## src/rtl/mod_sched_pkg.sv

```systemverilog
// Shared types and constants for the round-robin modulo scheduler.
// No logic; state encodings and default sizing only.
// Not applicable: no datapath, no flow control.
package mod_sched_pkg;

  localparam int DEF_WIDTH = 32;
  localparam int DEF_NREQ  = 4;
  localparam int DEF_IDW   = 2;

  typedef logic [1:0] state_t;

  localparam state_t IDLE = 2'b00;
  localparam state_t LOAD = 2'b01;
  localparam state_t SUB  = 2'b10;
  localparam state_t DONE = 2'b11;

endpackage

```

## src/rtl/mod_sched_if.sv

```systemverilog
// Client-side bundle for the shared modulo scheduler: requests, operands, results.
// Pure wiring; no latency of its own.
// Flow control is level req with a one-cycle gnt; results are a one-cycle done pulse.
interface mod_sched_if #(
  parameter int WIDTH = 32,
  parameter int NREQ  = 4,
  parameter int IDW   = 2
);
  logic [NREQ-1:0]       req;
  logic [NREQ*WIDTH-1:0] dividend;
  logic [NREQ*WIDTH-1:0] divisor;
  logic [NREQ-1:0]       gnt;
  logic                  busy;
  logic                  done;
  logic [IDW-1:0]        done_id;
  logic [WIDTH-1:0]      remainder;
  logic [WIDTH-1:0]      quotient;
  logic                  dz_err;

  // client blocks drive requests and operands
  modport master (
    output req, dividend, divisor,
    input  gnt, busy, done, done_id, remainder, quotient, dz_err
  );

  // the scheduler consumes requests and returns results
  modport slave (
    input  req, dividend, divisor,
    output gnt, busy, done, done_id, remainder, quotient, dz_err
  );
endinterface

```

## src/rtl/mod_sched_rr_arbiter.sv

```systemverilog
// Combinational round-robin pick: first set req bit at or above ptr, with wrap.
// Zero latency (pure combinational).
// No backpressure; the caller decides when the pick is used.
module rr_arbiter #(
  parameter int NREQ = 4,
  parameter int IDW  = 2
) (
  input  logic [NREQ-1:0] req,
  input  logic [IDW-1:0]  ptr,
  output logic [NREQ-1:0] gnt_oh,
  output logic            vld
);

  int j;

  // walk NREQ slots starting at ptr; the first pending one wins
  always_comb begin
    gnt_oh = '0;
    vld    = 1'b0;
    j      = 0;
    for (int k = 0; k < NREQ; k++) begin
      j = int'(ptr) + k;
      if (j >= NREQ) j = j - NREQ;
      if (!vld && req[j]) begin
        gnt_oh[j] = 1'b1;
        vld       = 1'b1;
      end
    end
  end

endmodule

```

## src/rtl/mod_sched.sv

```systemverilog
// Round-robin scheduler in front of one iterative subtract-based modulo unit.
// gnt at cycle t -> done at t+q+2 (q = quotient), or t+1 when the divisor is 0.
// Non-preemptive: requests are only arbitrated in IDLE; others wait holding req.
module mod_sched
  import mod_sched_pkg::*;
#(
  parameter int WIDTH = DEF_WIDTH,
  parameter int NREQ  = DEF_NREQ,
  parameter int IDW   = DEF_IDW
) (
  input  logic     clk,
  input  logic     reset,
  mod_sched_if.slave bus
);

  state_t            state, nxt;
  logic [IDW-1:0]    id, ptr, win_id;
  logic [NREQ-1:0]   arb_oh;
  logic              arb_vld;
  logic [WIDTH-1:0]  temp, div, count;
  logic [WIDTH-1:0]  cur_dvd, cur_dvs;
  logic [WIDTH-1:0]  rem_q, quo_q;
  logic [IDW-1:0]    id_q;
  logic              dz_q;
  logic              ltd;

  rr_arbiter #(.NREQ(NREQ), .IDW(IDW)) u_arb (
    .req    (bus.req),
    .ptr    (ptr),
    .gnt_oh (arb_oh),
    .vld    (arb_vld)
  );

  // one-hot grant to binary requester index
  always_comb begin
    win_id = '0;
    for (int i = 0; i < NREQ; i++) begin
      if (arb_oh[i]) win_id = IDW'(i);
    end
  end

  assign cur_dvd = bus.dividend[id*WIDTH +: WIDTH];
  assign cur_dvs = bus.divisor[id*WIDTH +: WIDTH];
  assign ltd     = (temp < div);

  // state register
  always_ff @(posedge clk or negedge reset) begin
    if (!reset) state <= IDLE;
    else        state <= nxt;
  end

  // next-state logic
  always_comb begin
    nxt = state;
    case (state)
      IDLE:    if (arb_vld) nxt = LOAD;
      LOAD:    nxt = (cur_dvs == '0) ? DONE : SUB;
      SUB:     if (ltd) nxt = DONE;
      DONE:    nxt = IDLE;
      default: nxt = IDLE;
    endcase
  end

  // state-decoded outputs: grant in LOAD, pulse in DONE
  always_comb begin
    bus.gnt  = '0;
    bus.busy = (state != IDLE);
    bus.done = (state == DONE);
    if (state == LOAD) bus.gnt[id] = 1'b1;
  end

  // winner capture, operand load, iterative subtract and result registers
  always_ff @(posedge clk or negedge reset) begin
    if (!reset) begin
      id    <= '0;
      ptr   <= '0;
      temp  <= '0;
      div   <= '0;
      count <= '0;
      rem_q <= '0;
      quo_q <= '0;
      id_q  <= '0;
      dz_q  <= 1'b0;
    end else begin
      case (state)
        IDLE: begin
          if (arb_vld) id <= win_id;
        end
        LOAD: begin
          temp  <= cur_dvd;
          div   <= cur_dvs;
          count <= '0;
          ptr   <= (id == IDW'(NREQ-1)) ? '0 : id + 1'b1;
          // divide-by-zero skips SUB; results are ready for DONE next cycle
          if (cur_dvs == '0) begin
            rem_q <= cur_dvd;
            quo_q <= '0;
            dz_q  <= 1'b1;
            id_q  <= id;
          end
        end
        SUB: begin
          if (ltd) begin
            rem_q <= temp;
            quo_q <= count;
            dz_q  <= 1'b0;
            id_q  <= id;
          end else begin
            // compare gates the subtract, so it never wraps
            temp  <= temp - div;
            count <= count + 1'b1;
          end
        end
        default: ;
      endcase
    end
  end

  assign bus.remainder = rem_q;
  assign bus.quotient  = quo_q;
  assign bus.done_id   = id_q;
  assign bus.dz_err    = dz_q;

endmodule

```

## src/flat_wrapper.sv

```systemverilog
// flat-port wrapper written by rule: the top's interface ports become plain ports
module mod_sched_flat import mod_sched_pkg::*;
#(
  parameter int WIDTH = DEF_WIDTH,
  parameter int NREQ  = DEF_NREQ,
  parameter int IDW   = DEF_IDW
)
  (clk, reset, bus_req, bus_dividend, bus_divisor, bus_gnt, bus_busy, bus_done, bus_done_id, bus_remainder, bus_quotient, bus_dz_err);
  mod_sched_if #(.WIDTH(WIDTH), .NREQ(NREQ), .IDW(IDW)) bus_i ();
  input  logic clk;
  input  logic reset;
  input wire logic [$bits(bus_i.req)-1:0] bus_req;
  input wire logic [$bits(bus_i.dividend)-1:0] bus_dividend;
  input wire logic [$bits(bus_i.divisor)-1:0] bus_divisor;
  output wire logic [$bits(bus_i.gnt)-1:0] bus_gnt;
  output wire logic [$bits(bus_i.busy)-1:0] bus_busy;
  output wire logic [$bits(bus_i.done)-1:0] bus_done;
  output wire logic [$bits(bus_i.done_id)-1:0] bus_done_id;
  output wire logic [$bits(bus_i.remainder)-1:0] bus_remainder;
  output wire logic [$bits(bus_i.quotient)-1:0] bus_quotient;
  output wire logic [$bits(bus_i.dz_err)-1:0] bus_dz_err;
  assign bus_i.req = bus_req;
  assign bus_i.dividend = bus_dividend;
  assign bus_i.divisor = bus_divisor;
  assign bus_gnt = bus_i.gnt;
  assign bus_busy = bus_i.busy;
  assign bus_done = bus_i.done;
  assign bus_done_id = bus_i.done_id;
  assign bus_remainder = bus_i.remainder;
  assign bus_quotient = bus_i.quotient;
  assign bus_dz_err = bus_i.dz_err;
  mod_sched #(.WIDTH(WIDTH), .NREQ(NREQ), .IDW(IDW)) u_core (.clk(clk), .reset(reset), .bus(bus_i));
endmodule
```

## config.mk

```make
export PLATFORM = ihp-sg13g2
export DESIGN_NAME = mod_sched_flat
export DESIGN_NICKNAME = d
export VERILOG_FILES = /design/src/rtl/mod_sched_pkg.sv /design/src/rtl/mod_sched_if.sv /design/src/rtl/mod_sched_rr_arbiter.sv /design/src/rtl/mod_sched.sv /design/src/flat_wrapper.sv
export SDC_FILE = /design/constraint.sdc
export NUM_CORES = 1
export LEC_CHECK = 0
export ABC_AREA = 0
export BUFFER_PORTS_ARGS = -buffer_cell sg13g2_buf_2
export CELL_PAD_IN_SITES_DETAIL_PLACEMENT = 1
export CELL_PAD_IN_SITES_GLOBAL_PLACEMENT = 1
export CORE_MARGIN = 25
export CORE_UTILIZATION = 45
export DETAILED_ROUTE_END_ITERATION = 10
export GPL_TIMING_DRIVEN = 0
export PLACE_DENSITY_LB_ADDON = 0.1
export SLEW_MARGIN = 10
export SYNTH_ARGS = -nofsm -noshare
export SYNTH_HDL_FRONTEND = slang
export SYNTH_SLANG_ARGS = --single-unit
```

## constraint.sdc

```tcl
create_clock -name clk -period 6.7 [get_ports clk]
set_input_delay 0.335 -clock clk [delete_from_list [all_inputs] [get_ports clk]]
set_output_delay 0.335 -clock clk [all_outputs]
set_load 0.03 [all_outputs]
```

==> impl_results.md, run 1 <==
* Non-Filler Instances at ~1600
* DIE HEIGHT at about 260 um
* Pint at 3.88 mW
* Minimum clock period at approximately 3.7 ns
* Area of the mapped netlist at roughly 0.020 mm2
* RSZ-0062 raised after global routing: false
* Sequential power share at 0.327
* Hold Crit Class: in -> reg
* Metal3 wire len at 33000 um
* Initial drt markers at between 600 and 700
* Crit path launch: u_core.id[1]$_DFFE_PN0P_
* Max IR drop VDD at 0.00287 V
* CTS tree: built
* Worst-margin pin slew at 0.638 ns
* DR vias/cell at between 6 and 7
* Layout cell share with drive strength beyond 1 at 0.263
* Pins Over Slew Limit at 0
* CORE AREA at roughly 0.044 mm2
* Dpl hpwl at around 56000 um
* Routed length on Metal4 at about 1600 um
* Worst path required time at 6.36 ns
* Layout area overhead at 26.1%
* Reg2Reg Launch Point: u_core.id[1]$_DFFE_PN0P_
* First-pass GRT wire length at ~95000 um
* LEAKAGE at 1180 nW
* Post-CTS setup buffers at 0
* Gpl congestion at approximately 0.64
* Max Buffers Root-to-Sink at 3
* Total global routing overflow at 0
* Most common cell after layout, fill and taps aside: buf_2
* Syn_area_per_cell at about 18 um2
* Metal2 wire length at roughly 32000 um
* Clock power share at 0.175
* Die X at around 260 um
* Die footprint at roughly 0.07 mm2
* Failing checks: max-fanout violations
* IO Port Bufs at ~330
* Filler cell count at approximately 2900
* Synth cell types at 35
* Startpoint types: flop
* Outcome: finished, violations left
* Post-DR wirelength/cell at between 40 and 50 um
* Initial Utilization at 0.458
* Worst Setup End Kind: output pin
* H-tree level count at 5
* Switching Fraction at 0.365
* Clock skew at approximately 0.022 ns
* Setup CP Type: reg -> out
* Setup Total Neg Slack at 0 ns
* Max-cap violations at 0
* Worst skew pair latency at 0.38 ns
* Final WL at 66900 um
* Hold_sp: bus_req[1]
* Placed Cells at ~1600
* Sequential cell area at about 0.0083 mm2
* Most frequent cells in the layout: buf_2, dfrbpq_1, buf_1
* # Taps at 0
* Post-synthesis sequential area ratio at 0.413
* Area occupied by multi-input gates at approximately 0.011 mm2
* Final worst-path cycle share at 0.555
* Vias in the first global route at 11159
* GRT Total Usage at 0.126
* Antenna violations before repair at 0
* Clock root buffer master: buf_8
* CTS Sinks at 169
* Mapped Cells at between 1000 and 1500
* Layout Nets at roughly 1900
* Reg2Reg Setup Slack at about 3.2 ns
* Switching power at between 2 and 2.5 mW
* First-pass DRT Iterations at 4
* Pwr dens at between 200 and 250 mW/mm2
* Hold Violations, Final at 0
* Synth Register Bits at 169
* Crit path DAT at 3.38 ns
* Critical Path Fanout Max at 8
* Rel. slew slack at 0.746
* Residual DRC at 0
* Worst-path clk slew at 0.03 ns
* Top-level I/O count at roughly 340
* DRT antenna net count at 0
* Hold_buf cts at 0
* Final setup viols at 0
* # resized after CTS at 0
* Rows at between 50 and 60
* Yosys synthesis warning count at 1
* Post-Syn Nets at 1401
* Max-fanout violation count at 1
* Via count at between 10000 and 15000
* Ant. Diodes at 0
* Max Clk Rate at ~270 MHz
* Comb pwr share at 0.498
* Pin count of the biggest net entering global routing at 17
* CTS buffer count at roughly 50
* Final Power at 6.11 mW
## flip-flops by register name (all words and copies together) (netlist names)
register	count
u_core.bus.quotient	32
u_core.bus.remainder	32
u_core.count	32
u_core.div	32
u_core.temp	32
u_core.bus.done_id	2
u_core.id	2
u_core.ptr	2
u_core.state	2
u_core.bus.dz_err	1
## critical path, cell delays in order (launching register included)
cell      delay [ns]
dfrbpq_1        0.17
buf_1           0.31
buf_1           0.22
buf_1           0.36
buf_2           0.21
buf_1           0.29
buf_1           0.30
buf_1           0.47
buf_1           0.20
buf_1           0.20
and3_1          0.17
buf_2           0.12
## per-stage QoR
| step | util | hold WS, ns | setup slack, ns | cell area (um2) |
|---|---|---|---|---|
| after floorplan | - | 0.260 | 4.43 | 20000 |
| final | 0.578 | 0.271 | 2.98 | 25300 |
| after CTS | 0.578 | 0.241 | 2.92 | 25300 |
| after global routing | 0.578 | 0.236 | 2.74 | 25300 |
| after detailed placement | 0.542 | 0.279 | 3.19 | 23700 |
| after global placement | 0.528 | 0.272 | 3.83 | 23100 |
## cell usage after synthesis (all sizes together)
library cell    n  area (um2)
a21o           32         406
a21oi          39         354
a221oi         10         145
a22oi          29         315
and2           30         272
and3            6        76.2
and4            5        74.4
buf            87         849
dfrbpq        169        8280
inv            62         337
mux2          109        1980
mux4           64        2440
nand2         106         769
nand2b         30         272
nand3          38         345
nand3b          7        88.9
nand4          18         196
nor2           73         537
nor2b          23         212
nor3           18         178
nor4           17         185
o21ai         117        1060
or2            10        94.3
or3             4        50.8
or4             2        29.0
xnor2          26         377
xor2            8         116
## kinds of logic after synthesis
logic type | after synthesis | share of synthesized area
AO/OA/AOI/OAI | 227 | 0.114
XOR/XNOR | 34 | 0.0246
buffers and inverters | 149 | 0.0592
flip-flops | 169 | 0.413
multiplexers | 173 | 0.220
AND/OR/NAND/NOR | 387 | 0.169
## metal layers
layer	part of all wire	track usage
Metal4	0.024	0.00189
Metal5	0.0012	0
Metal3	0.49	0.222
Metal2	0.48	0.287
## power groups by stage
stage          Clock, mW  Sequential [mW]  Combinational [mW]
2_1_floorplan          0             2.05                1.97
3_3_place_gp           0             2.01                2.81
3_5_place_dp           0             2.01                3.00
4_1_cts             1.07             2.00                3.02
5_1_grt             1.12             2.03                3.27
6_report            1.07             2.00                3.04
## path summary, 6_finish.rpt
path,cells past startpoint,end
max in group asynchronous,5,u_core.bus.remainder[17]$_DFFE_PN0P_
worst min register to register,1,u_core.count[9]$_DFFE_PN0P_
worst max register to register,15,u_core.bus.remainder[13]$_DFFE_PN0P_
worst max-delay path,11,bus_gnt[3]
min in group asynchronous,3,u_core.count[26]$_DFFE_PN0P_
worst min-delay path,4,u_core.id[0]$_DFFE_PN0P_
## layout make-up
type | count | area share
repair buffers | 422 | 0.145
multi-input cells | 821 | 0.419
plain buffers | 87 | 0.0336
flip-flops and latches | 169 | 0.328
clock inverters | 9 | 0.00194
inverters | 62 | 0.0134
clock buffers | 49 | 0.0595
Note: power is estimated with default switching activity, not from simulation.
==> inputs of run 2 (changes only) <==
ABC_AREA = 1   (was 0)
CORE_UTILIZATION = 37   (was 45)
clock period = 2.99 ns   (was 6.7 ns; I/O delays follow)
==> impl_results.md, run 2 <==
* CTS buffer count at between 40 and 50
* CP peak stage delay at about 0.19 ns
* Mapped Cells at roughly 1500
* Crit path launch: u_core.div[0]$_DFFE_PN0P_
* Layout area overhead at 41.3%
* Final setup viols at around 130
* Residual DRC at 0
* Vias in the first global route at between 10000 and 15000
* Max-cap violations at 0
* Synth Register Bits at 169
* CORE AREA at 0.0536 mm2
* Max-fanout violation count at 1
* CTS tree: built
* Final WL at roughly 76000 um
* H-tree level count at 5
* Yosys top cell area share at 0.412
* Rows at 61
* Top-level I/O count at around 340
* Layout cell share with drive strength beyond 1 at 0.286
* Setup CP Type: reg -> reg
* CP Capture Point: u_core.bus.remainder[7]$_DFFE_PN0P_
* Pin count of the biggest net entering global routing at 17
* Initial drt markers at approximately 800
* Post-synthesis sequential area ratio at 0.412
* Worst-path clk slew at ~0.030 ns
* GRT Total Usage at 0.119
* LEAKAGE at about 1600 nW
* First-pass GRT wire length at between 100000 and 150000 um
* Setup Total Neg Slack at -120.56 ns
* Die X at approximately 280 um
* DIE HEIGHT at 283 um
* Yosys synthesis warning count at 1
* Ant. Diodes at 0
* Layout Utilization at 0.531
* Clock root buffer master: buf_8
* Clock skew at 0.00778 ns
* Pwr dens at roughly 530 mW/mm2
* Rel. slew slack at 0.874
* Post-DR wirelength/cell at approximately 35 um
* IO Port Bufs at 334
* Via count at 13203
* Syn_area_per_cell at roughly 13 um2
* Hold Violations, Final at 0
* Final Power at 15.1 mW
* Max Clk Rate at between 200 and 300 MHz
* R2R depth at 42
* Area of the mapped netlist at around 0.020 mm2
* Top cells by area, synth: dfrbpq_1, nand2_1, nand3_1
* RSZ-0062 raised after global routing: true
* Outcome: finished, violations left
* Worst path required time at between 3 and 4 ns
* Reg2Reg Launch Point: u_core.div[0]$_DFFE_PN0P_
* Final WS setup at -1.01 ns
* Slowest CP cell: dfrbpq_2
* Post-Syn Nets at between 1500 and 2000
* Max Buffers Root-to-Sink at 3
* Failing checks: max-fanout violations, negative setup slack
* Worst-margin pin slew at between 0.3 and 0.4 ns
* Initial Utilization at 0.376
* Most used cell, CP: nand2_2
* Final worst-path cycle share at 1.34
* Startpoint types: flop
* Main flop type after synthesis: dfrbpq_1
* First-pass DRT Iterations at 5
* Layout Nets at ~2400
* Most common cell after layout, fill and taps aside: buf_2
* Reg2Reg Setup Slack at -1.01 ns
* Crit path DAT at roughly 4.3 ns
* Most frequent cells in the layout: buf_2, nand2_1, buf_1
* Hold_buf cts at 0
* Total global routing overflow at 0
* DRT antenna net count at 0
* Post-synth top cells: nand2_1, nand3_1, dfrbpq_1
* Critical Path Fanout Max at 8
* Most common cell in the synthesized netlist: nand2_1
* Worst Setup End Kind: flop
* DR vias/cell at ~6
* Synth cell types at 29
* CTS Sinks at roughly 170
* Filler cell count at between 3000 and 4000
* Max IR drop VDD at 0.0338 V
* Gpl congestion at ~0.57
* Synth area leader: dfrbpq_1
* Die footprint at around 0.080 mm2
* Hold Crit Class: in -> reg
* Worst R2R End: u_core.bus.remainder[7]$_DFFE_PN0P_
* Dpl hpwl at 60700 um
* Minimum clock period at ~4 ns
* # Taps at 0
* Worst skew pair latency at between 0.3 and 0.4 ns
* Pins Over Slew Limit at 0
* Antenna violations before repair at 0
==> run 2: cell count changes after synthesis, moves of 44 or more <==
cell / delta
nand3_1: +141
inv_1: +44
a22oi_1: +99
mux4_1: -64
mux2_1: -105
nand2_1: +338
==> run 2: report_power, final <==
part	internal [mW]	total [mW]	switching, mW
clock	1.60	2.43	0.832
sequential	4.06	4.46	0.394
combinational	3.53	8.24	4.71
==> run 2: metal layers <==
metal	GRT usage	wire length [um]	vias up
Metal5	0	5	-
Metal3	0.193	34000	283
Metal1	-	-	6552
Metal4	0.00154	2430	4
Metal2	0.289	39900	6364
==> run 2: timing repair <==
item	4_1_cts	5_1_grt
setup buffers	75	63
pin swaps	41	31
resized for setup	99	145
endpoints found under the setup margin	132	133
==> run 2: cells by family after synthesis <==
family,share of synthesized area
xor gates and xnor gates,0.0216
AOI/OAI and AO/OA,0.154
buffers and inverters,0.0804
and+or+nand+nor,0.329
muxes,0.00361
DFF,0.412
==> run 2: worst min-delay path by stage <==
| stage | from | to | slack (ns) | depth (start not counted) |
|---|---|---|---|---|
| final | bus_divisor[101] | u_core.div[5]$_DFFE_PN0P_ | 0.08 | 5 |
| after global routing | bus_divisor[3] | u_core.div[3]$_DFFE_PN0P_ | 0.06 | 5 |
| after CTS | bus_divisor[3] | u_core.div[3]$_DFFE_PN0P_ | 0.05 | 5 |
| after detailed placement | u_core.bus.remainder[19]$_DFFE_PN0P_ | u_core.bus.remainder[19]$_DFFE_PN0P_ | 0.29 | 2 |
| after global placement | u_core.bus.dz_err$_DFFE_PN0P_ | u_core.bus.dz_err$_DFFE_PN0P_ | 0.27 | 2 |
| after floorplan | reset | u_core.bus.done_id[0]$_DFFE_PN0P_ | 0.25 | 0 |
==> run 2: critical path, delay by kind of cell (launching register included) <==
family | cells | cell delay (ns)
DFF | 1 | 0.19
AOI/OAI and AO/OA | 1 | 0.13
buffers and inverters | 7 | 0.60
and+or+nand+nor | 34 | 2.95
==> run 2: final cells by class <==
type	instances	area, um2	area share
multi-input cells	1158	10700	0.376
flip-flops and latches	169	8280	0.291
repair buffers	572	5810	0.204
plain buffers	94	1480	0.0522
inverters	109	599	0.0211
clock inverters	9	49.0	0.00172
clock buffers	50	1510	0.0532
==> run 2: stage by stage <==
step / area (um2) / setup WS (ns) / hold slack [ns] / instances
final: 28400 / -1.01 / 0.0803 / 2161
after global routing: 28400 / -1.29 / 0.0606 / 2161
after CTS: 27200 / -0.844 / 0.0550 / 2125
after detailed placement: 24300 / -1.24 / 0.290 / 1991
after global placement: 23400 / -0.719 / 0.275 / 1868
after floorplan: 20400 / -0.0772 / 0.247 / 1534
